--- src/rtl/blueberry_pkg.sv ---
// blueberry_pkg: shared types and constants for the 10-bit datapath control
// sequencer. Holds the opcode, timestep, bus-source and ALU-op encodings, the
// INSTR field positions, the bundled control-output struct and a helper that
// maps an ALU opcode onto its ALU operation code.
package blueberry_pkg;

    typedef enum logic [3:0] {
        OP_LOAD = 4'd0,
        OP_MOV  = 4'd1,
        OP_ADD  = 4'd2,
        OP_SUB  = 4'd3,
        OP_AND  = 4'd4,
        OP_XOR  = 4'd5
    } opcode_t;

    typedef enum logic [1:0] {T0, T1, T2, T3} step_t;

    typedef enum logic [1:0] {BUS_NONE, BUS_EXT, BUS_Q0, BUS_G} bus_sel_t;

    typedef enum logic [1:0] {ALU_ADD, ALU_SUB, ALU_AND, ALU_XOR} alu_op_t;

    // INSTR field positions: [9:6] opcode, [5:4] Rx, [3:2] Ry, [1:0] unused
    localparam int OP_MSB = 9;
    localparam int OP_LSB = 6;
    localparam int RX_MSB = 5;
    localparam int RX_LSB = 4;
    localparam int RY_MSB = 3;
    localparam int RY_LSB = 2;

    typedef struct packed {
        logic     enw;
        logic     enr0;
        logic     enr1;
        logic [1:0] wra;
        logic [1:0] rda0;
        logic [1:0] rda1;
        alu_op_t  alu_op;
        logic     ldg;
        bus_sel_t bus_sel;
        logic     busy;
        logic     done;
        logic     err;
    } ctrl_t;

    // ALU opcodes 2..5 map directly onto ALU ops 0..3
    function automatic alu_op_t alu_op_of(input logic [3:0] op);
        logic [3:0] diff;
        diff = op - 4'd2;
        return alu_op_t'(diff[1:0]);
    endfunction

endpackage

--- src/rtl/instr_decode.sv ---
// instr_decode: purely combinational Moore decode of the sequencer state.
// Ports:
//   ir      - captured instruction register
//   step    - current timestep
//   execute - start request (only meaningful in T0)
//   ctrl    - all register-file / ALU / bus control outputs
//   step_d  - next timestep
module instr_decode
    import blueberry_pkg::*;
(
    input  logic [9:0] ir,
    input  step_t      step,
    input  logic       execute,
    output ctrl_t      ctrl,
    output step_t      step_d
);

    logic [3:0] op;
    logic [1:0] rx;
    logic [1:0] ry;
    logic       unused_low;

    assign op         = ir[OP_MSB:OP_LSB];
    assign rx         = ir[RX_MSB:RX_LSB];
    assign ry         = ir[RY_MSB:RY_LSB];
    assign unused_low = ^ir[1:0];

    always_comb begin
        ctrl      = '0;
        step_d    = step;
        ctrl.busy = (step != T0);
        case (step)
            T0: step_d = execute ? T1 : T0;
            T1: begin
                case (op)
                    OP_LOAD: begin
                        ctrl.bus_sel = BUS_EXT;
                        ctrl.enw     = 1'b1;
                        ctrl.wra     = rx;
                        ctrl.done    = 1'b1;
                        step_d       = T0;
                    end
                    OP_MOV: begin
                        ctrl.enr0 = 1'b1;
                        ctrl.rda0 = ry;
                        step_d    = T2;
                    end
                    OP_ADD, OP_SUB, OP_AND, OP_XOR: begin
                        ctrl.enr0 = 1'b1;
                        ctrl.rda0 = rx;
                        ctrl.enr1 = 1'b1;
                        ctrl.rda1 = ry;
                        step_d    = T2;
                    end
                    default: begin
                        // invalid opcode: flag and finish without touching the file
                        ctrl.done = 1'b1;
                        ctrl.err  = 1'b1;
                        step_d    = T0;
                    end
                endcase
            end
            T2: begin
                case (op)
                    OP_MOV: begin
                        ctrl.bus_sel = BUS_Q0;
                        ctrl.enw     = 1'b1;
                        ctrl.wra     = rx;
                        ctrl.done    = 1'b1;
                        step_d       = T0;
                    end
                    OP_ADD, OP_SUB, OP_AND, OP_XOR: begin
                        ctrl.ldg    = 1'b1;
                        ctrl.alu_op = alu_op_of(op);
                        step_d      = T3;
                    end
                    default: step_d = T0;
                endcase
            end
            T3: begin
                case (op)
                    OP_ADD, OP_SUB, OP_AND, OP_XOR: begin
                        ctrl.bus_sel = BUS_G;
                        ctrl.enw     = 1'b1;
                        ctrl.wra     = rx;
                        ctrl.done    = 1'b1;
                    end
                    default: ;
                endcase
                step_d = T0;
            end
            default: step_d = T0;
        endcase
    end

endmodule

--- src/rtl/control_sequencer.sv ---
// control_sequencer: multi-cycle control unit for the 10-bit datapath.
// Captures INSTR on Execute in T0 and steps T1..T3, driving the register file,
// ALU and bus-source controls as Moore decodes of (step, IR).
// Ports:
//   CLKb, RST                - clock (rising edge), async active-high reset
//   INSTR, Execute           - instruction word and start request
//   ENW/ENR0/ENR1, WRA/RDA0/RDA1 - register-file enables and addresses
//   ALU_OP, LDG              - ALU operation and G-register load
//   BUS_SEL                  - bus source for register-file D
//   Busy, Done, Err          - status
module control_sequencer
    import blueberry_pkg::*;
(
    input  logic       CLKb,
    input  logic       RST,
    input  logic [9:0] INSTR,
    input  logic       Execute,
    output logic       ENW,
    output logic       ENR0,
    output logic       ENR1,
    output logic [1:0] WRA,
    output logic [1:0] RDA0,
    output logic [1:0] RDA1,
    output logic [1:0] ALU_OP,
    output logic       LDG,
    output logic [1:0] BUS_SEL,
    output logic       Busy,
    output logic       Done,
    output logic       Err
);

    step_t      step_q, step_d;
    logic [9:0] ir_q, ir_d;
    ctrl_t      ctrl;

    instr_decode u_decode (
        .ir      (ir_q),
        .step    (step_q),
        .execute (Execute),
        .ctrl    (ctrl),
        .step_d  (step_d)
    );

    // IR is only loaded on the T0 -> T1 transition, so INSTR is don't-care while busy
    always_comb begin
        ir_d = ir_q;
        if (step_q == T0 && Execute) ir_d = INSTR;
    end

    always_ff @(posedge CLKb or posedge RST) begin
        if (RST) begin
            step_q <= T0;
            ir_q   <= '0;
        end else begin
            step_q <= step_d;
            ir_q   <= ir_d;
        end
    end

    assign ENW     = ctrl.enw;
    assign ENR0    = ctrl.enr0;
    assign ENR1    = ctrl.enr1;
    assign WRA     = ctrl.wra;
    assign RDA0    = ctrl.rda0;
    assign RDA1    = ctrl.rda1;
    assign ALU_OP  = ctrl.alu_op;
    assign LDG     = ctrl.ldg;
    assign BUS_SEL = ctrl.bus_sel;
    assign Busy    = ctrl.busy;
    assign Done    = ctrl.done;
    assign Err     = ctrl.err;

endmodule
--- config.mk ---
export PLATFORM = asap7
export DESIGN_NAME = control_sequencer
export DESIGN_NICKNAME = d
export VERILOG_FILES = /design/src/rtl/blueberry_pkg.sv /design/src/rtl/instr_decode.sv /design/src/rtl/control_sequencer.sv
export SDC_FILE = /design/constraint.sdc
export NUM_CORES = 1
export LEC_CHECK = 0
export ABC_AREA = 1
export BUFFER_PORTS_ARGS = -buffer_cell BUFx4_ASAP7_75t_R
export CELL_PAD_IN_SITES_DETAIL_PLACEMENT = 0
export CELL_PAD_IN_SITES_GLOBAL_PLACEMENT = 1
export CORE_ASPECT_RATIO = 1.1
export CORE_MARGIN = 1
export CORE_UTILIZATION = 43
export CORNER = BC
export CTS_CLUSTER_DIAMETER = 20
export CTS_CLUSTER_SIZE = 8
export DETAILED_ROUTE_END_ITERATION = 8
export PLACE_DENSITY = 0.87
export SYNTH_ARGS = -nofsm -noshare
export SYNTH_HDL_FRONTEND = slang
export SYNTH_HIERARCHICAL = 1
export SYNTH_MINIMUM_KEEP_SIZE = 0
export SYNTH_SLANG_ARGS = --single-unit
--- constraint.sdc ---
# times in ps, capacitances in fF
create_clock -name CLKb -period 470 [get_ports CLKb]
set_clock_uncertainty 20 [all_clocks]
set_input_delay 117.5 -clock CLKb [delete_from_list [all_inputs] [get_ports CLKb]]
set_output_delay 117.5 -clock CLKb [all_outputs]
set_load 1 [all_outputs]
# Word level (Yosys, flattened, before mapping)
# Index checks and enable logic that the tools add are counted.
# W data, S select, Z words.
[word_totals]
out_inout_bits = 17
reg_bits = 12
elab_cells = 44
[classes]
n_mux = 26
n_addsub = 1
reduce_logical = 7
eq_ne = 8
[op_table]
columns = ["operator", "n"]
rows = [
  ["$mux W2", 8],
  ["$pmux W2 S3", 2],
  ["$mux W1", 9],
  ["$eq A4 B2 Y1 const B", 2],
  ["$eq A4 B3 Y1 const B", 2],
  ["$pmux W2 S4", 1],
  ["$mux W3", 2],
  ["$pmux W1 S3", 2],
  ["$reduce_or A6 Y1", 1],
  ["$reduce_or A5 Y1", 1],
  ["$eq A2 B2 Y1 const B", 2],
  ["$eq A4 B1 Y1 const B", 1],
  ["$logic_not A4 Y1", 1],
  ["$mux W4", 1],
  ["$pmux W2 S2", 1],
  ["$reduce_or A4 Y1", 1],
  ["$eq A2 B1 Y1 const B", 1],
  ["$logic_not A2 Y1", 1],
  ["$reduce_bool A2 Y1", 1],
  ["$sub A2 B2 Y2 const B", 1],
  ["$logic_and A1 B1 Y1", 1],
]

# Longest topological paths before layout
[logic_depth]
word_depth = 4
mapped_depth = 8

# Modules after synthesis
# Netlist, hierarchy kept.
[modules_own_cells]
columns = ["module", "area_per_inst_um2", "n_inst", "cells_per_inst"]
rows = [
  ["control_sequencer", 8.675, 1, 59],
  ["instr_decode", 4.928, 1, 54],
]

# Worst setup path after synthesis
# OpenSTA, ideal clock, no wires.
[synth_timing]
kind = "reg2out"
from = "reg step_q[1]"
to = "out WRA[0]"
required_time_ps = 332.5
stages_incl_launch_ff = 7
arrival_time_ps = 153.8
setup_slack_ps = 178.7
n_path_buf = 0
cell_sequence = "DFFASRHQNx1 > INVx1 > INVx1 > NAND2x2 > NOR2x1 > AOI21x1 > AOI21x1"
[synth_between]
elab_chain_len = 2
elab_cells_between_ends = 4
cone_classes = "3 x eq/ne; 1 x mux"
[synth_rtl]
columns = ["item", "line", "rtl"]
rows = [
  ["from (decl)", "control_sequencer.sv:32", "step_t step_q, step_d;"],
  ["from (signal assigned)", "control_sequencer.sv:55", "step_q <= step_d;"],
  ["$eq A2 B2 Y1 or $eq A2 B1 Y1 (tied branches)", "instr_decode.sv:32", "case (step)"],
  ["$pmux W2 S3 (*)", "instr_decode.sv:32", ""],
  ["to (decl)", "control_sequencer.sv:21", "output logic [1:0] WRA,"],
]
# Mark *: on every way between the ends. The rest lies on a longest branch, timed or not.

# Final worst setup path
# Ends and elaborated chain as after synthesis.

==> results.toml <==
[run_status]
outcome = "complete, no violations"

[grt]
first_global_vias = 859
grtUsageTotal_pct = 5.068
grt_pass1_wl_um = 361
overflow = 0
grt_max_degree = 12

[synthesis]
yosysWarnings = 33
syn_inst = 103
avgSynthCellArea_um2 = 0.1185
netlist_area_um2 = 12.20

[cells_and_area]
fin_nets = 156
postLayoutCellArea_um2 = 16.48
area.growth.synth_to_final_pct = 35.01
num_antenna_cells = 0
final_util_pct = 60.75
final_layout_size_suffix_gt1_share_pct = 32.62
fin_cells = 181

[die]
initial_core_util_pct = 45.00
die_area_um2 = 53.71
die_h_um = 7.587
die_w_um = 7.079
num_rows = 20
coreArea_um2 = 27.12
boundaryPins = 30

[routing]
ant_nets = 0
wl_per_cell_um = 1.099
drt_wl_total_um = 199
drtPass1Iterations = 1
drc_errors = 0
via_per_inst = 5.022
wl_m4_um = 15
m3_length_um = 100
drt-m2-wl_um = 73
drt_iter0_drc = 0
num_vias = 909

[clock_network]
clkLatencyLatePin_ps = 28
root_buffer = "BUFx2"
cts_tree = "done"
cts.htree.levels = 1
hold_buffers = 0
cts_resized = 0
clock_path_buffers = 2
clock_sinks = 10
cts_setup_buffers = 0
numCtsBuffers = 3
path_clk_slew_ps = 13

[place]
dp_cells = 178
numPortBuffers = 27
place_hpwl_um = 180.3
gp_congestion = 0.4697
place_area_um2 = 16.26

[timing]
finalSetupTns_ps = 0
final.min_clock_period_ps = 349.9
drv_slew = 0
maxSlewHeadroom_pct = 80.81
report.final.hold_viol_count = 0
rsz0062_at_grt = "false"
fin_crit_sh_pct = 74.46
fmax_ghz = 2.858
worst_hold_slack_ps = 28.71
tightest_slew_ps = 61.40
setup_viol = 0

[critical_path]
worstPathArrival_ps = 212
cp.required_ps = 333
cp-start-kind = "register"
r2r-start = "step_q[0]"
critPathKind = "reg -> out"
rr_endpoint = "step_q[1]"
critPathMaxFanout = 6
ff2ff_path_depth = 6
worst-r2r-setup-slack_ps = 289
end_kind = "output pin"

[power_and_ir_drop]
power.density_mw_per_mm2 = 16870
ir_worst_vdd_v = 0.007389
p_leak_nw = 8.508

[worst_hold_path]
hold_path_class = "reg -> reg"
hold_start = "ir_q[5]"
whs_endpoint = "ir_q[5]"
min_path_cells = 3

[flow_run]
cap_violations = 0
worst max-delay path, stage by stage, from the launching register on:
cell and delay, ps:
DFFASRHQNx1 59, INVx1 20, INVx1 17, NAND2x2 21
NOR2x1 15, AOI21x1 21, AOI21x1 9, BUFx4 19
per-stage QoR:
step | setup slack [ps] | total power, W
detailed placement | 152.0 | 0.0002622
floorplan | 178.7 | 0.0002246
finish | 120.1 | 0.0002780
CTS | 119.3 | 0.0002806
global placement | 154.0 | 0.0002601
global route | 112.5 | 0.0002900
cell type report:
class	instances	area, um^2
Fill cell	176	10.64
Multi-Input combinational cell	56	6.444
Clock buffer	3	0.2187
Tie cell	10	0.4374
Timing Repair Buffer	27	2.756
Sequential cell	10	3.791
Tap cell	40	1.166
Inverter	35	1.662
power breakdown:
part	leakage, nW	internal, W	total, W	switching [W]
clock network	0.130	0.00000859	0.0000186	0.0000100
registers	1.14	0.0000556	0.0000656	0.0000100
logic	7.24	0.0000697	0.000194	0.000124
total	8.51	0.000134	0.000278	0.000144
registers in the layout, summed over array words and instances, names as in the netlist:
| signal | flops |
|---|---|
| step_q | 2 |
| ir_q | 8 |
layout by cell type, fill, tap and decap left out, drive strengths merged:
master / count
NAND2: 17
OAI21: 18
OA211: 1
NOR2: 9
BUF: 30
TIEHI: 10
AND2: 1
NAND3: 2
AOI21: 6
INV: 35
DFFASRHQN: 10
AND3: 2
worst max path at each step:
| stage | cells past startpoint | end | from |
|---|---|---|---|
| 2_1_floorplan | 6 | WRA[0] | step_q[1] |
| 3_3_place_gp | 7 | WRA[0] | step_q[1] |
| 3_5_place_dp | 7 | WRA[1] | step_q[1] |
| 4_1_cts | 7 | WRA[1] | step_q[1] |
| 5_1_grt | 7 | WRA[0] | step_q[1] |
| 6_report | 7 | WRA[0] | step_q[1] |
layer usage:
| layer | part of all wire [%] | up-vias | GRT usage [%] |
|---|---|---|---|
| M5 | 5.0 | 0 | 2.660 |
| M3 | 50 | 42 | 10.10 |
| M6 | 0 | 0 | 0 |
| M7 | 0 | - | 0 |
| M1 | - | 368 | - |
| M2 | 37 | 482 | 10.44 |
| M4 | 7.5 | 17 | 1.634 |
Power figures use the tool's default switching activity.
